**config.mk**
```make
export PLATFORM = asap7
export DESIGN_NAME = serial_tx_arbiter
export DESIGN_NICKNAME = d
export VERILOG_FILES = /design/src/rtl/serial_tx_arbiter.sv
export SDC_FILE = /design/constraint.sdc
export NUM_CORES = 1
export LEC_CHECK = 0
export ABC_AREA = 1
export BUFFER_PORTS_ARGS = -buffer_cell BUFx2_ASAP7_75t_R
export CORE_AREA = 1 1 16.3 16.5
export CORNER = BC
export CTS_CLUSTER_DIAMETER = 5
export DETAILED_ROUTE_END_ITERATION = 7
export DIE_AREA = 0 0 17.3 17.5
export GPL_ROUTABILITY_DRIVEN = 0
export GPL_TIMING_DRIVEN = 0
export HOLD_SLACK_MARGIN = 12.0
export SETUP_SLACK_MARGIN = 20.0
export SLEW_MARGIN = 15
export SYNTH_ARGS = -nofsm -noshare
export SYNTH_HDL_FRONTEND = slang
export SYNTH_SLANG_ARGS = --single-unit
```
**constraint.sdc**
```tcl
# times in ps, capacitances in fF
create_clock -name clk_in -period 350 [get_ports clk_in]
set_clock_uncertainty 15 [all_clocks]
set_input_delay 52.5 -clock clk_in [delete_from_list [all_inputs] [get_ports clk_in]]
set_output_delay 52.5 -clock clk_in [all_outputs]
set_load 5 [all_outputs]
```
**src/rtl/serial_tx_arbiter.sv**
```systemverilog
`default_nettype none
// ============================================================================
// Module   : serial_tx_arbiter
// Purpose  : Round-robin share of one multi-byte UART serializer among
//            NUM_REQ requesters; prepends a 0xA<id> header byte.
// Revision : 1.0 - initial release
// ============================================================================
module serial_tx_arbiter #(
    parameter int NUM_REQ       = 4,
    parameter int BYTES         = 4,
    parameter int START_TIMEOUT = 1024
) (
    input  logic                         clk_in,
    input  logic                         rst_n_in,
    input  logic [NUM_REQ-1:0]           req_in,
    input  logic [NUM_REQ*8*BYTES-1:0]   data_in,
    output logic [NUM_REQ-1:0]           grant_out,
    output logic [NUM_REQ-1:0]           done_out,
    output logic                         ser_ready_out,
    output logic [8*(BYTES+1)-1:0]       ser_data_out,
    input  logic                         ser_busy_in,
    output logic                         active_out,
    output logic                         err_out,
    input  logic                         err_clr_in
);

    localparam int c_PAY_W = 8 * BYTES;
    localparam int c_CNT_W = (START_TIMEOUT > 2) ? $clog2(START_TIMEOUT) : 1;
    localparam logic [c_CNT_W-1:0] c_CNT_MAX = c_CNT_W'(START_TIMEOUT - 1);
    localparam logic [NUM_REQ-1:0] c_ONE     = NUM_REQ'(1);

    typedef enum logic [1:0] {
        S_IDLE      = 2'd0,
        S_ISSUE     = 2'd1,
        S_WAIT_BUSY = 2'd2,
        S_WAIT_DONE = 2'd3
    } state_t;

    state_t               r_state;
    state_t               w_state_nxt;
    logic [3:0]           r_rr_ptr;
    logic [3:0]           r_owner;
    logic [c_CNT_W-1:0]   r_cnt;

    logic                 w_found;
    logic [3:0]           w_winner;
    logic [3:0]           w_rr_nxt;
    logic [c_PAY_W-1:0]   w_payload;
    logic                 w_do_grant;
    logic                 w_ready_nxt;
    logic                 w_done_nxt;
    logic                 w_err_set;
    logic                 w_cnt_clr;
    logic                 w_cnt_inc;

    // Smallest offset from the pointer wins: later (smaller k) hits overwrite.
    always_comb begin
        w_found  = 1'b0;
        w_winner = '0;
        for (int k = NUM_REQ - 1; k >= 0; k--) begin
            for (int j = 0; j < NUM_REQ; j++) begin
                if ((r_rr_ptr == 4'(j)) && req_in[(j + k) % NUM_REQ]) begin
                    w_found  = 1'b1;
                    w_winner = 4'((j + k) % NUM_REQ);
                end
            end
        end
    end

    always_comb begin
        w_payload = '0;
        for (int j = 0; j < NUM_REQ; j++) begin
            if (w_winner == 4'(j)) begin
                w_payload = data_in[j*c_PAY_W +: c_PAY_W];
            end
        end
    end

    assign w_rr_nxt = (w_winner == 4'(NUM_REQ - 1)) ? 4'd0 : (w_winner + 4'd1);

    always_ff @(posedge clk_in or negedge rst_n_in) begin
        if (!rst_n_in) begin
            r_state <= S_IDLE;
        end else begin
            r_state <= w_state_nxt;
        end
    end

    always_comb begin
        w_state_nxt = r_state;
        w_do_grant  = 1'b0;
        w_ready_nxt = 1'b0;
        w_done_nxt  = 1'b0;
        w_err_set   = 1'b0;
        w_cnt_clr   = 1'b0;
        w_cnt_inc   = 1'b0;
        case (r_state)
            S_IDLE: begin
                if (w_found && !ser_busy_in) begin
                    w_do_grant  = 1'b1;
                    w_state_nxt = S_ISSUE;
                end
            end
            S_ISSUE: begin
                w_ready_nxt = 1'b1;
                w_cnt_clr   = 1'b1;
                w_state_nxt = S_WAIT_BUSY;
            end
            S_WAIT_BUSY: begin
                if (ser_busy_in) begin
                    w_state_nxt = S_WAIT_DONE;
                end else if (r_cnt == c_CNT_MAX) begin
                    w_err_set   = 1'b1;
                    w_state_nxt = S_IDLE;
                end else begin
                    w_cnt_inc = 1'b1;
                end
            end
            S_WAIT_DONE: begin
                if (!ser_busy_in) begin
                    w_done_nxt  = 1'b1;
                    w_state_nxt = S_IDLE;
                end
            end
            default: w_state_nxt = S_IDLE;
        endcase
    end

    always_ff @(posedge clk_in or negedge rst_n_in) begin
        if (!rst_n_in) begin
            grant_out     <= '0;
            done_out      <= '0;
            ser_ready_out <= 1'b0;
            ser_data_out  <= '0;
            r_rr_ptr      <= '0;
            r_owner       <= '0;
            r_cnt         <= '0;
            err_out       <= 1'b0;
        end else begin
            grant_out     <= w_do_grant ? (c_ONE << w_winner) : '0;
            done_out      <= w_done_nxt ? (c_ONE << r_owner) : '0;
            ser_ready_out <= w_ready_nxt;
            if (w_do_grant) begin
                ser_data_out <= {w_payload, 4'hA, w_winner};
                r_owner      <= w_winner;
                r_rr_ptr     <= w_rr_nxt;
            end
            if (w_cnt_clr) begin
                r_cnt <= '0;
            end else if (w_cnt_inc) begin
                r_cnt <= r_cnt + 1'b1;
            end
            // A timeout in the same cycle as a clear request keeps the flag set.
            if (w_err_set) begin
                err_out <= 1'b1;
            end else if (err_clr_in) begin
                err_out <= 1'b0;
            end
        end
    end

    assign active_out = (r_state != S_IDLE);

endmodule
`default_nettype wire

```
**asap7_excerpts/config.mk**
```make
# Some lines of asap7/config.mk
# A value set with ?= is a default, which the design's own settings replace.
export DONT_USE_CELLS          = *x1p*_ASAP7* *xp*_ASAP7*
export DONT_USE_CELLS          += SDF* ICG*
export IO_PLACER_H             ?= M4
export IO_PLACER_V             ?= M5
export PLACE_DENSITY ?= 0.60
export MIN_ROUTING_LAYER       ?= M2
export MIN_CLK_ROUTING_LAYER   ?= M4
export MAX_ROUTING_LAYER       ?= M7
```
**asap7_excerpts/tech.lef**
```lef
# Some lines of asap7/lef/asap7_tech_1x_201209.lef
LAYER M1
  TYPE ROUTING ;
  DIRECTION VERTICAL ;
  PITCH 0.036 ;
  WIDTH 0.018 ;
END M1
LAYER M2
  TYPE ROUTING ;
  DIRECTION HORIZONTAL ;
  WIDTH 0.018 ;
  PITCH 0.045 0.036 ;
END M2
LAYER M3
  TYPE ROUTING ;
  DIRECTION VERTICAL ;
  PITCH 0.036 ;
  WIDTH 0.018 ;
END M3
LAYER M4
  TYPE ROUTING ;
  DIRECTION HORIZONTAL ;
  PITCH 0.048 ;
  WIDTH 0.024 ;
END M4
LAYER M5
  TYPE ROUTING ;
  DIRECTION VERTICAL ;
  PITCH 0.048 ;
  WIDTH 0.024 ;
END M5
LAYER M6
  TYPE ROUTING ;
  DIRECTION HORIZONTAL ;
  PITCH 0.064 ;
  WIDTH 0.032 ;
END M6
LAYER M7
  TYPE ROUTING ;
  DIRECTION VERTICAL ;
  PITCH 0.064 ;
  WIDTH 0.032 ;
  TYPE ROUTING ;
  DIRECTION VERTICAL ;
END M7
# Some lines of asap7/lef/asap7sc7p5t_28_R_1x_220121a.lef
SITE asap7sc7p5t
  CLASS CORE ;
  SIZE 0.054 BY 0.270 ;
END asap7sc7p5t
```
**asap7_excerpts/setRC.tcl**
```tcl
# Some lines of asap7/setRC.tcl
# kohm/um and fF/um, for estimates until the routed wires are extracted.
set_layer_rc -layer M2 -resistance 4.62311E-02 -capacitance 1.84542E-01
set_layer_rc -layer M3 -resistance 3.63251E-02 -capacitance 1.53955E-01
set_layer_rc -layer M4 -resistance 2.03083E-02 -capacitance 1.89434E-01
set_layer_rc -layer M5 -resistance 1.93005E-02 -capacitance 1.71593E-01
set_layer_rc -layer M6 -resistance 1.18619E-02 -capacitance 1.76146E-01
set_layer_rc -layer M7 -resistance 1.25311E-02 -capacitance 1.47030E-01
set_wire_rc -signal -resistance 3.23151E-02 -capacitance 1.73323E-01
set_wire_rc -clock -resistance 5.13971E-02 -capacitance 1.44549E-01
```
**asap7_excerpts/cells.lib**
```liberty
/* Parts of the Liberty data used for synthesis and timing (excerpt, values as in the source).
   Cells: for some kinds of gate, the type with the most total area after synthesis of the first
   run. It also covers part of the worst setup path after layout of the first run. Delay tables are
   given for some arcs of that path, cut to the rows and columns near its slews and loads. Where
   several tables fit an arc's edges, the slowest sets its delay; tables that set no delay on this
   path are left out. The other tables are samples, cut to their first index points. All files have
   the units and conditions of the first. Other cells, attributes and tables are omitted. */
/* asap7/lib/NLDM/asap7sc7p5t_AO_RVT_FF_nldm_211120.lib.gz */
library (asap7sc7p5t_AO_RVT_FF_nldm_211120) {
  delay_model : table_lookup;
  capacitive_load_unit (1,ff);
  leakage_power_unit : "1pW";
  time_unit : "1ps";
  voltage_unit : "1V";
  input_threshold_pct_fall : 50;
  input_threshold_pct_rise : 50;
  nom_temperature : 0;
  nom_voltage : 0.77;
  output_threshold_pct_fall : 50;
  output_threshold_pct_rise : 50;
  slew_lower_threshold_pct_fall : 10;
  slew_lower_threshold_pct_rise : 10;
  slew_upper_threshold_pct_fall : 90;
  slew_upper_threshold_pct_rise : 90;
  operating_conditions (PVT_0P77V_0C) {
    process : 1;
    temperature : 0;
    voltage : 0.77;
  }
  lu_table_template (delay_template_7x7_x1) {
    variable_1 : input_net_transition;
    variable_2 : total_output_net_capacitance;
  }
  power_lut_template (power_template_7x7_x1) {
    variable_1 : input_transition_time;
    variable_2 : total_output_net_capacitance;
  }
  cell (AOI21x1_ASAP7_75t_R) {
    area : 0.11664;
    leakage_power () {
      value : 80.7926;
    }
    pin (Y) {
      direction : output;
      function : "(!A1 * !B) + (!A2 * !B)";
      timing () {
        related_pin : "A2";
        timing_sense : negative_unate;
        timing_type : combinational;
        cell_fall (delay_template_7x7_x1) {
          index_1 ("20, 40");
          index_2 ("0.72, 1.44");
          values ( \
            "8.257, 10.0469", \
            "10.0276, 12.2812" \
          );
        }
      }
      internal_power () {
        related_pin : "B";
        when : "(!A1 * !A2)";
        rise_power (power_template_7x7_x1) {
          index_1 ("5, 10, 20");
          index_2 ("0.36, 0.72, 1.44");
          values ( \
            "0.3248, 0.329582, 0.334552", \
            "0.319334, 0.321987, 0.326667", \
            "0.323579, 0.324528, 0.326231" \
          );
        }
      }
    }
    pin (A1) {
      direction : input;
      capacitance : 1.23979;
      rise_capacitance : 1.22328;
      fall_capacitance : 1.23979;
    }
    pin (A2) {
      direction : input;
      capacitance : 1.08977;
      rise_capacitance : 1.08884;
      fall_capacitance : 1.08977;
    }
    pin (B) {
      direction : input;
      capacitance : 1.24162;
      rise_capacitance : 1.24162;
      fall_capacitance : 1.23913;
    }
  }
}
/* asap7/lib/NLDM/asap7sc7p5t_INVBUF_RVT_FF_nldm_220122.lib.gz */
library (asap7sc7p5t_INVBUF_RVT_FF_nldm_211120) {
  lu_table_template (delay_template_7x7_x1) {
    variable_1 : input_net_transition;
    variable_2 : total_output_net_capacitance;
  }
  cell (BUFx2_ASAP7_75t_R) {
    area : 0.0729;
    pin (Y) {
      direction : output;
      function : "A";
      timing () {
        related_pin : "A";
        timing_sense : positive_unate;
        timing_type : combinational;
        cell_rise (delay_template_7x7_x1) {
          index_1 ("5, 10");
          index_2 ("1.44, 2.88, 5.76");
          values ( \
            "12.833, 15.1458, 19.2469", \
            "14.375, 16.6819, 20.7855" \
          );
        }
      }
    }
    pin (A) {
      direction : input;
      capacitance : 0.577042;
      rise_capacitance : 0.577042;
      fall_capacitance : 0.576706;
    }
  }
  cell (INVx4_ASAP7_75t_R) {
    area : 0.08748;
    pin (Y) {
      direction : output;
      function : "!A";
      timing () {
        related_pin : "A";
        timing_sense : negative_unate;
        timing_type : combinational;
        cell_fall (delay_template_7x7_x1) {
          index_1 ("10, 20, 40");
          index_2 ("2.88, 5.76, 11.52");
          values ( \
            "5.67323, 7.83062, 11.2904", \
            "7.1301, 9.94438, 14.2799", \
            "8.92144, 12.7233, 18.5092" \
          );
        }
      }
    }
    pin (A) {
      direction : input;
      capacitance : 2.5933;
      rise_capacitance : 2.5933;
      fall_capacitance : 2.58961;
    }
  }
}
/* asap7/lib/NLDM/asap7sc7p5t_OA_RVT_FF_nldm_211120.lib.gz */
library (asap7sc7p5t_OA_RVT_FF_nldm_211120) {
  lu_table_template (delay_template_7x7_x1) {
    variable_1 : input_net_transition;
    variable_2 : total_output_net_capacitance;
  }
  cell (OAI21x1_ASAP7_75t_R) {
    area : 0.11664;
    pin (Y) {
      direction : output;
      function : "(!A1 * !A2) + (!B)";
      timing () {
        related_pin : "B";
        timing_sense : negative_unate;
        timing_type : combinational;
        when : "(!A1 * A2)";
        cell_rise (delay_template_7x7_x1) {
          index_1 ("10, 20");
          index_2 ("1.44, 2.88");
          values ( \
            "7.0775, 9.24196", \
            "9.28714, 12.1151" \
          );
        }
      }
    }
    pin (A1) {
      direction : input;
      capacitance : 1.23921;
      rise_capacitance : 1.23921;
      fall_capacitance : 1.22492;
    }
    pin (A2) {
      direction : input;
      capacitance : 1.07892;
      rise_capacitance : 1.07761;
      fall_capacitance : 1.07892;
    }
    pin (B) {
      direction : input;
      capacitance : 1.37889;
      rise_capacitance : 1.37827;
      fall_capacitance : 1.37889;
    }
  }
}
/* asap7/lib/NLDM/asap7sc7p5t_SIMPLE_RVT_FF_nldm_211120.lib.gz */
library (asap7sc7p5t_SIMPLE_RVT_FF_nldm_250407) {
  lu_table_template (delay_template_7x7) {
    variable_1 : input_net_transition;
    variable_2 : total_output_net_capacitance;
  }
  cell (NOR2x1_ASAP7_75t_R) {
    area : 0.08748;
    pin (Y) {
      direction : output;
      function : "(!A * !B)";
      timing () {
        related_pin : "B";
        timing_sense : negative_unate;
        timing_type : combinational;
        cell_fall (delay_template_7x7) {
          index_1 ("5, 10, 20");
          index_2 ("1.44, 2.88");
          values ( \
            "7.58798, 11.061", \
            "9.07232, 12.5792", \
            "11.4265, 15.6103" \
          );
        }
      }
    }
    pin (A) {
      direction : input;
      capacitance : 1.08944;
      rise_capacitance : 1.05275;
      fall_capacitance : 1.08944;
    }
    pin (B) {
      direction : input;
      capacitance : 1.10419;
      rise_capacitance : 1.10419;
      fall_capacitance : 1.10223;
    }
  }
  cell (NOR3x1_ASAP7_75t_R) {
    area : 0.16038;
    cell_leakage_power : 48.4867;
    leakage_power () {
      value : 48.4867;
    }
    pin (Y) {
      direction : output;
      function : "(!A * !B * !C)";
    }
    pin (A) {
      direction : input;
      capacitance : 1.43523;
      rise_capacitance : 1.43523;
      fall_capacitance : 1.43052;
    }
    pin (B) {
      direction : input;
      capacitance : 1.39649;
      rise_capacitance : 1.34722;
      fall_capacitance : 1.39649;
    }
    pin (C) {
      direction : input;
      capacitance : 1.3572;
      rise_capacitance : 1.30257;
      fall_capacitance : 1.3572;
    }
  }
}
/* asap7/lib/NLDM/asap7sc7p5t_SEQ_RVT_FF_nldm_220123.lib */
library (asap7sc7p5t_SEQ_RVT_FF_nldm_220123) {
  lu_table_template (delay_template_7x7) {
    variable_1 : input_net_transition;
    variable_2 : total_output_net_capacitance;
  }
  power_lut_template (passive_power_template_7x1) {
    variable_1 : input_transition_time;
  }
  cell (DFFASRHQNx1_ASAP7_75t_R) {
    area : 0.37908;
    leakage_power () {
      value : 190.671;
    }
    pin (QN) {
      direction : output;
      function : "IQN";
      timing () {
        related_pin : "CLK";
        timing_sense : non_unate;
        timing_type : rising_edge;
        cell_rise (delay_template_7x7) {
          index_1 ("5, 10, 20, 40");
          index_2 ("0.72, 1.44, 2.88");
          values ( \
            "36.9439, 40.4758, 46.3054", \
            "38.459, 42.001, 47.8334", \
            "41.1668, 44.7092, 50.5411", \
            "45.1073, 48.6359, 54.4694" \
          );
        }
      }
    }
    pin (CLK) {
      direction : input;
      capacitance : 0.503152;
      rise_capacitance : 0.503152;
      fall_capacitance : 0.502958;
      internal_power () {
        when : "(!D * !RESETN * !SETN * !QN)";
        rise_power (passive_power_template_7x1) {
          index_1 ("5, 10");
          values ( \
            "0.3345, 0.32966" \
          );
        }
      }
    }
    pin (D) {
      direction : input;
      capacitance : 0.623429;
      rise_capacitance : 0.623429;
      fall_capacitance : 0.620511;
    }
    pin (RESETN) {
      direction : input;
      capacitance : 0.802909;
      rise_capacitance : 0.802909;
      fall_capacitance : 0.800303;
    }
    pin (SETN) {
      direction : input;
      capacitance : 1.16446;
      rise_capacitance : 1.16211;
      fall_capacitance : 1.16446;
    }
    ff (IQN,IQNN) {
      clear : "!SETN";
      clocked_on : "CLK";
      next_state : "!D";
      preset : "!RESETN";
    }
  }
}
```
## After elaboration in Yosys (flattened, before gate mapping)

Cells that the tools add are included.

- Bits of input ports: 136
- Output and inout port bits: 51
- Logic and storage cells: 110
- Flip-flop bits (word level): 68

- Reductions and logical operators: 25
- Add/subtract/negate cells: 2
- Shift-type cells: 2
- Multiplexer cells: 59
- Eq/ne operators: 13

Operator list:

| operator | count |
|---|---|
| 32-bit 2-to-1 mux | 4 |
| 4-bit 2-to-1 mux | 17 |
| 1-bit 2-to-1 mux | 29 |
| 10-bit 2-to-1 mux | 2 |
| 1-bit logical AND | 17 |
| 4-bit by 2-bit equality test with 1-bit output (second input constant) | 4 |
| 2-bit 2-to-1 mux | 6 |
| 10-bit by 1-bit adder with 10-bit output (second input constant) | 1 |
| 10-bit equality test (second input constant) | 1 |
| 4-bit by 1-bit equality test with 1-bit output (second input constant) | 2 |
| 4-bit logical NOT | 2 |
| 2-bit case mux with 4 select lines | 1 |
| 1-bit by 4-bit left shift with 4-bit output (first input constant) | 2 |
| 2-bit nonzero test | 3 |
| 4-bit by 1-bit adder with 4-bit output (second input constant) | 1 |
| 2-bit equality test (second input constant) | 2 |
| 2-bit inequality test (second input constant) | 2 |
| 3-bit inequality test (second input constant) | 1 |
| 3-bit AND reduction | 1 |
| 2-bit by 1-bit equality test with 1-bit output (second input constant) | 1 |
| 2-bit logical NOT | 1 |
| 1-bit logical NOT | 1 |

## Depth between registers and ports, before layout

Gate-level depths: netlist of the first run.

- Depth after elaboration: 23
- Mapped depth: 15

## Worst setup path before layout of the first run

Ideal clock, no wire load.

- Path type: register to register
- Start: reg r_rr_ptr[0]
- End: reg ser_data_out[18]
- Stages on the path, launching flop included: 14
- Slack: 80.4 ps
- Data arrival time: 239.7 ps
- Period minus slack after synthesis: 269.6 ps
- Setup time: 14.9 ps
- Cells stage by stage: DFFASRHQNx1 BUFx6f NOR2x2 AND2x4 INVx3 OA211x2 NOR2x1 OAI21x1 BUFx6f INVx6 AOI21x1 BUFx6f AOI21x1 AOI21x1

- Cells in the longest elaborated chain, start to end: 23
- Elaborated cells on any way between the ends: 63

RTL lines:

| item | RTL line | source |
|---|---|---|
| from (decl) | 41 | `logic [3:0] r_rr_ptr;` |
| from (signal assigned) | 146 | `r_rr_ptr <= w_rr_nxt;` |
| 4-bit logical NOT | 62 | `if ((r_rr_ptr == 4'(j)) && req_in[(j + k) % NUM_REQ]) begin` |
| 1-bit logical AND | 62 |  |
| 2-bit 2-to-1 mux (2 in a row) | 62 |  |
| 4-bit 2-to-1 mux (14 in a row) | 62 |  |
| 4-bit logical NOT | 73 | `if (w_winner == 4'(j)) begin` |
| 32-bit 2-to-1 mux (4 in a row) | 73 |  |
| to (signal assigned) | 144 | `ser_data_out <= {w_payload, 4'hA, w_winner};` |
| to (decl) | 20 | `output logic [8*(BYTES+1)-1:0] ser_data_out,` |

Parallel ways exist; a longest one is shown, timed or not.
A chain may end at the register's enable or synchronous reset.

## Final worst setup path of the first run

- Start: reg r_rr_ptr[1]
- End: reg ser_data_out[14]

The elaborated chain is that of the path after synthesis.

## Use of the excerpt's cells after synthesis of the first run

Cells by type:

| library cell | count | area (um^2) |
|---|---|---|
| DFFASRHQNx1 | 59 | 22.366 |
| AOI21x1 | 73 | 8.515 |
| NOR3x1 | 43 | 6.896 |
| NOR2x1 | 46 | 4.024 |
| BUFx2 | 15 | 1.094 |
| OAI21x1 | 8 | 0.933 |
| INVx4 | 1 | 0.087 |
| other types (24) | 303 | 25.048 |
| total | 548 | 68.963 |

## Slew, load and delay along the final worst setup path of the first run

Extracted parasitics: loads include the wires, and delays are computed at the effective capacitance, not at the whole load.

- Path type: register to register
- Launch clock arrival: 45.8 ps

Arc by arc:

| library cell | arc | edges | input wire delay (ps) | slew at the input (ps) | load (fF) | cell delay (ps) |
|---|---|---|---|---|---|---|
| DFFASRHQNx1 | CLK->QN | rise->rise | 0.0 | 17.2 | 1.34 | 43.5 |
| BUFx6f | A->Y | rise->rise | 0.0 | 17.6 | 11.11 | 17.7 |
| INVx4 | A->Y | rise->fall | 3.2 | 18.7 | 5.65 | 9.4 |
| NAND2x2 | B->Y | fall->rise | 0.3 | 11.9 | 5.03 | 13.4 |
| NOR2x2 | B->Y | rise->fall | 0.6 | 21.9 | 2.17 | 10.5 |
| INVx2 | A->Y | fall->rise | 0.1 | 11.8 | 2.99 | 9.1 |
| OA211x2 | C->Y | rise->rise | 0.2 | 11.8 | 1.12 | 20.6 |
| NOR2x1 | B->Y | rise->fall | 0.0 | 9.0 | 1.49 | 8.9 |
| OAI21x1 | B->Y | fall->rise | 0.1 | 12.9 | 1.55 | 7.8 |
| BUFx6f | A->Y | rise->rise | 0.2 | 15.5 | 14.11 | 19.1 |
| INVx6 | A->Y | rise->fall | 1.7 | 19.5 | 10.14 | 10.2 |
| AOI21x1 | B->Y | fall->rise | 0.5 | 15.0 | 13.75 | 42.5 |
| BUFx6f | A->Y | rise->rise | 2.2 | 88.3 | 13.03 | 28.4 |
| AOI21x1 | A2->Y | rise->fall | 2.8 | 21.1 | 1.30 | 9.8 |
| AOI21x1 | A1->Y | fall->rise | 0.1 | 13.3 | 0.65 | 8.3 |
| BUFx2 | A->Y | rise->rise | 0.1 | 10.0 | 0.71 | 13.2 |

- Data arrival time: 330.2 ps
- Required time: 369.0 ps
- Slack: 38.7 ps

==> metrics.cfg, run 1 <==
[grt]
grt_overflow_total=0
grt_pass1_wl_mm=2.87
grt_pass1_vias=5431
grt.total_usage_pct=7.64
grt_max_degree=60

[detailed_routing]
drt_iter0_markers=58
wirelength_mm=1.87
drtAntennaViolNets=0
firstDrtPassIters=3
routed-via-count=5437
drc=0
viasPerCell=5.66
wl_per_cell_um=1.94

[placement]
dp_hpwl_mm=1.47
portBuffers=182
place_area_sq_um=88.2
place_inst=905

[timing]
final-hold-violation-count=0
period_share_pct=88.9
tightest_slew_ps=233
slew_headroom_pct=27.2
slew_viol_final=0
hold_ws_ps=14.3
fin_crit_ps=311
rsz0062_at_grt=no
finalSetupViolations=0
fmax_ghz=3.21
setup_tns_ps=0

[logic_synthesis]
synth_comb_area_leader=simple AND/OR/NAND/NOR gates
syn_area_per_cell_sq_um=0.126
synthTopCellsByArea=DFFASRHQNx1 32%, AOI21x1 12%, NOR3x1 10%, NAND3x1 7.4%, INVx1 7.0%
yosysTopAreaCell=DFFASRHQNx1
synth_area_sq_um=69.0
synthArstFlopShare_pct=100
synth_most_common_cell=INVx1
synth_compound_area_share_pct=15.7
synth.distinct_cells=31
synth.top_cell.area_share_pct=32.4
netlist_instances=548
ys_warn_count=1
ys_seq_elements=59
ys.flop_type=DFFASRHQNx1
netlist_top_cells_count=111 x INVx1, 73 x AOI21x1, 59 x DFFASRHQNx1
synth_seq_area_share_pct=32.4
synth-xor-area-share_pct=0
synth-simple-area-share_pct=39.7
yosys.area_share.adder_pct=0

[clock_network]
cts.repair.resized=0
worstSkewPairLatency_ps=47
cts.htree.levels=3
clkTransAtPathRegs_ps=18
clk_path_buf_depth=2
cts_sinks=59
root_buffer=BUFx4
cts_tree=built
cts_buffers=9

[critical_path]
worstSetupPathType=reg -> reg
worst_setup_path_endpoint=ser_data_out[14]$_DFFE_PN0P_
arrival_ps=330
reg2reg_to=ser_data_out[14]$_DFFE_PN0P_
crit_required_ps=369
endpoint_kind=flop
cp_max_fo=10
reg2regPathDepth=15
setup.worst_path.start=r_rr_ptr[1]$_DFFE_PN0P_
rrSetupSlack_ps=39
worstSetupStartpointType=flop
r2r_start=r_rr_ptr[1]$_DFFE_PN0P_

[power_and_ir_drop]
netSwitchingPower_mw=1.25
p_comb_share_pct=73.4
sw_frac_of_total_pct=54.0
p_int_mw=1.07
p_per_area_mw_per_mm2=25100
p_leak_nw=47.8
power_frac_seq_pct=18.2
max-vdd-ir-drop_uv=6580
pwr-share-clk_pct=8.4

[layout]
stdcell_area_sq_um=92.7
syn_to_final_growth_pct=34.4
drive_gt1_share_pct=40.0
stdcell_count=960
n_antenna_cell=0
final_nets=977
fin_util_pct=39.5

[floorplanning]
core_area_sq_um=234
die_h_um=17.5
start_util_pct=29.4
rows=57
die_w_um=17.3
die_area_sq_um=303
ios=187

[flow_run]
maxCapViolations=0

[worst_hold_path]
hold_path.class=in -> reg
min_path_cells=4

[outcome]
status=finished, final reports clean

placed cells by master, fill, tap and decap left out, types with 3 or more instances in the layout:
master       count
INVx4            4
OAI21x1          8
AND3x1          23
TIELOx1          4
DFFASRHQNx1     59
NOR2x1          46
BUFx2          237
AOI21x1         73
BUFx3            7
AND2x2          45
BUFx4f           3
OA21x2           5
INVx1          111
AND2x4           6
BUFx6f           5
AO21x1           6
NOR3x1          43
NAND3x1         32
TIEHIx1         59
BUFx4            9
INVx2            3
NAND2x1         41
critical path: stages (launching register included):
cell and delay, ps:
DFFASRHQNx1 43, BUFx6f 18, INVx4 9, NAND2x2 13, NOR2x2 10, INVx2 9
OA211x2 21, NOR2x1 9, OAI21x1 8, BUFx6f 19, INVx6 10, AOI21x1 42
BUFx6f 28, AOI21x1 10, AOI21x1 8, BUFx2 13
per-stage QoR:
stage	worst slack (ps)	total power [mW]
2_1_floorplan	80.4	1.82
3_3_place_gp	49.9	2.13
3_5_place_dp	49.6	2.13
4_1_cts	41.1	2.35
5_1_grt	27.2	2.43
6_report	38.7	2.32
worst min path at each step:
stage	slack (ps)	start	endpoint
CTS	12	data_in[110]	ser_data_out[22]$_DFFE_PN0P_
floorplan	21	rst_n_in	done_out[0]$_DFF_PN0_
finish	14	data_in[109]	ser_data_out[21]$_DFFE_PN0P_
detailed placement	23	ser_data_out[7]$_DFFE_PN0P_	ser_data_out[7]$_DFFE_PN0P_
global route	12	data_in[109]	ser_data_out[21]$_DFFE_PN0P_
global placement	22	ser_data_out[7]$_DFFE_PN0P_	ser_data_out[7]$_DFFE_PN0P_
power by group through the flow:
| stage | clock network [mW] | logic, mW | registers [mW] |
|---|---|---|---|
| floorplan | 0 | 1.40 | 0.424 |
| global placement | 0 | 1.70 | 0.430 |
| detailed placement | 0 | 1.70 | 0.431 |
| CTS | 0.199 | 1.73 | 0.425 |
| global route | 0.206 | 1.79 | 0.429 |
| finish | 0.194 | 1.71 | 0.424 |
registers in the layout (all words and copies together), names as in the netlist:
register and flops:
r_state 2, ser_data_out 35, done_out 4, grant_out 4, r_rr_ptr 2, err_out 1
r_cnt 10, ser_ready_out 1
repair_timing:
item / 4_1_cts / 5_1_grt
hold buffers: 38 / 1
endpoints found under the hold margin: 33 / 1
setup buffers: 0 / 0
kinds of logic (layout without fill, tap and decap cells):
| kind of cell | count (synthesis) | count (layout) |
|---|---|---|
| AOI/OAI and AO/OA | 95 | 95 |
| other | 2 | 63 |
| and+or+nand+nor | 243 | 243 |
| buffers and inverters | 149 | 386 |
| DFF | 59 | 59 |
cell type report:
| type | count | area, sq um |
|---|---|---|
| Multi-Input combinational cell | 338 | 38.2 |
| Fill cell | 1311 | 142 |
| Clock buffer | 11 | 1.17 |
| Tie cell | 63 | 2.76 |
| Tap cell | 114 | 3.32 |
| Clock inverter | 5 | 0.437 |
| Timing Repair Buffer | 221 | 16.1 |
| Inverter | 117 | 5.31 |
| Sequential cell | 59 | 22.4 |
| Buffer | 32 | 3.02 |
metal layers:
layer | GRT usage, % | wire (um) | share of wire, %
M5 | 2.91 | 113 | 6.1
M4 | 3.66 | 190 | 10
M3 | 13.8 | 802 | 43
M6 | 0 | 0 | 0
M2 | 17.4 | 759 | 41
M7 | 0 | 0 | 0
Note: power is estimated with default switching activity, not from simulation.
==> run 2: changes to the inputs <==
CORE_AREA = 1 1 12.7 12.9   (was 1 1 16.3 16.5)
DIE_AREA = 0 0 13.7 13.9   (was 0 0 17.3 17.5)
PLACE_DENSITY = 0.81   (was default)
SETUP_SLACK_MARGIN = 30.0   (was 20.0)
==> run 2 against run 1 <==
Against the previous run: final cell count is 3.5% lower; utilization up 28 points; critical path type unchanged; via count is 3.3% higher; critical endpoint is now ser_data_out[32]$_DFFE_PN0P_; sequential power about the same; critical path depth shrank 2; largest cell class unchanged.
==> metrics.cfg, run 2 (synthesis results as in run 1) <==
[outcome]
status=finished, final reports clean

[layout]
regMostFlops=ser_data_out
drive_gt1_share_pct=39.5  ; -0.43 points
layout_common_cells=232 x BUFx2, 111 x INVx1, 73 x AOI21x1, 59 x DFFASRHQNx1, 59 x TIEHIx1
largest_reg_flops=35  ; unchanged
n_antenna_cell=0  ; unchanged
layout_commonest_cell=BUFx2
stdcell_count=926  ; -3.5%
stdcell_area_sq_um=91.4  ; -1.4%
syn_to_final_growth_pct=32.5
final_nets=971  ; -0.61%
reg_top3=ser_data_out: 35 flops, r_cnt: 10 flops

[critical_path]
arrival_ps=314  ; -16 ps
critPathMaxStageDelay_ps=43  ; about the same
worstSetupPathType=reg -> reg
cp_max_fo=10  ; unchanged
crit_required_ps=367  ; -2 ps
endpoint_kind=flop
r2r_start=r_rr_ptr[0]$_DFFE_PN0P_
crit_path_cell_trace=BUFx6f -> NOR2x2 -> AND2x4 -> INVx3 -> OA211x2 -> NOR2x1 -> OAI21x1 -> BUFx6f -> INVx6 -> AOI21x1 -> BUFx6f -> AOI21x1 -> AOI21x1
reg2regPathDepth=13  ; -2
reg2reg_to=ser_data_out[32]$_DFFE_PN0P_
cpMaxStageDelayCell=DFFASRHQNx1
rrSetupSlack_ps=53  ; +14 ps
worstSetupStartpointType=flop

[power_and_ir_drop]
p_leak_nw=47.4  ; -0.78%
p_per_area_mw_per_mm2=25100  ; about the same
max-vdd-ir-drop_uv=10500  ; +59%

[grt]
grt_pass1_wl_mm=2.68  ; -6.7%
grt_pass1_vias=5729  ; +5.5%
grt_overflow_total=0  ; unchanged
top_usage_layer=M3
grt.total_usage_pct=11.0  ; +3.4 points
m2_usage_pct=21.5  ; +4.1 points
use_m3_pct=21.9  ; +8.1 points
grt_max_degree=60  ; unchanged
use_m4_pct=3.36  ; -0.29 points

[detailed_routing]
drtAntennaViolNets=0  ; unchanged
routed-via-count=5614  ; +3.3%
drt_iter0_markers=85  ; +47%
routed-wl-m3_um=796  ; -0.75%
drc=0  ; unchanged
viasPerCell=6.06  ; +7.0%
routed-wl-m4_um=166  ; -13%
m2_length_um=545  ; -28%
firstDrtPassIters=4  ; +1
wirelength_mm=1.70  ; -8.8%
wl_per_cell_um=1.84  ; -5.5%

[timing]
setup_tns_ps=0  ; unchanged
finalSetupViolations=0  ; unchanged
rsz0062_at_grt=no
tightest_slew_ps=224  ; -9.11 ps
final-hold-violation-count=0  ; unchanged
slew_headroom_pct=30.0  ; +2.8 points
slew_viol_final=0  ; unchanged
fmax_ghz=3.37  ; +4.8%
period_share_pct=84.9  ; -4.1 points
fin_crit_ps=297  ; -14.3 ps

[worst_hold_path]
hp-start=data_in[6]
whs_endpoint=ser_data_out[14]$_DFFE_PN0P_
hold_path.class=in -> reg
min_path_cells=4  ; unchanged

[placement]
dp_hpwl_mm=1.38  ; -6.1%
portBuffers=182  ; unchanged
place_inst=877  ; -3.1%
place_area_sq_um=87.4  ; -0.93%

[floorplanning]
ios=187  ; unchanged
start_util_pct=50.9  ; +21 points
core_area_sq_um=135  ; -42%
die_w_um=13.7  ; -21%
die_h_um=13.9  ; -21%
die_area_sq_um=190  ; -37%
rows=43  ; -25%

[clock_network]
cts.htree.levels=3  ; unchanged
clkTransAtPathRegs_ps=15  ; -2 ps
root_buffer=BUFx4
worstSkewPairLatency_ps=46  ; about the same
cts_tree=built
cts_buffers=9  ; unchanged
cts_setup_buffers=0  ; unchanged
clk_path_buf_depth=2  ; unchanged
cts_sinks=59  ; unchanged

[flow_run]
maxCapViolations=0  ; unchanged

==> run 2: worst max path at each step <==
stage	startpoint	to	slack, ps	depth (start not counted)
CTS	r_rr_ptr[0]$_DFFE_PN0P_	ser_data_out[32]$_DFFE_PN0P_	54	13
global placement	req_in[3]	ser_data_out[20]$_DFFE_PN0P_	54	14
finish	r_rr_ptr[0]$_DFFE_PN0P_	ser_data_out[32]$_DFFE_PN0P_	53	13
global route	r_rr_ptr[0]$_DFFE_PN0P_	ser_data_out[18]$_DFFE_PN0P_	42	13
detailed placement	req_in[3]	ser_data_out[20]$_DFFE_PN0P_	52	14
floorplan	r_rr_ptr[0]$_DFFE_PN0P_	ser_data_out[18]$_DFFE_PN0P_	80	13
==> run 2: area by class of cell <==
type | count | area (sq um)
plain buffers | 32 | 3.02
multi-input cells | 338 | 38.2
flip-flops and latches | 59 | 22.4
fillers | 693 | 44.1
well taps | 86 | 2.51
tie cells | 63 | 2.76
clock buffers | 12 | 1.24
inverters | 117 | 5.31
clock inverters | 4 | 0.306
repair buffers | 215 | 15.7
==> run 2: critical path, delay by kind of cell, from the launching register on <==
kind / cells / cell delay [ps]
and+or+nand+nor: 3 / 42
DFF: 1 / 43
AOI/OAI and AO/OA: 5 / 91
buffers and inverters: 5 / 84
==> run 2: layer usage <==
metal	vias to the layer above	part of all wire [%]
M1	2209	-
M2	2844	32
M3	396	47
M4	163	9.8
M5	2	11
M6	0	0
M7	-	0
==> run 2: repair_timing <==
| action | 4_1_cts | 5_1_grt |
|---|---|---|
| hold buffers | 33 | 0 |
| endpoints found under the setup margin | 0 | 0 |
| resized for setup | 0 | 0 |
| hold endpoints to repair | 33 | 0 |
==> run 2: report_power, final <==
group | total [mW] | internal (mW) | switching [mW]
Sequential | 0.426 | 0.370 | 0.0565
Clock | 0.184 | 0.0872 | 0.0971
Combinational | 1.68 | 0.602 | 1.08
Total | 2.29 | 1.06 | 1.23
==> run 2: per-stage QoR <==
stage	setup slack [ps]	hold WS [ps]	power [mW]	util, %
6_report	53.0	14.7	2.29	67.5
5_1_grt	42.1	12.9	2.38	67.5
4_1_cts	54.4	13.8	2.30	67.5
3_5_place_dp	52.1	22.8	2.11	64.5
3_3_place_gp	54.2	22.6	2.08	64.5
2_1_floorplan	80.4	20.6	1.82	-
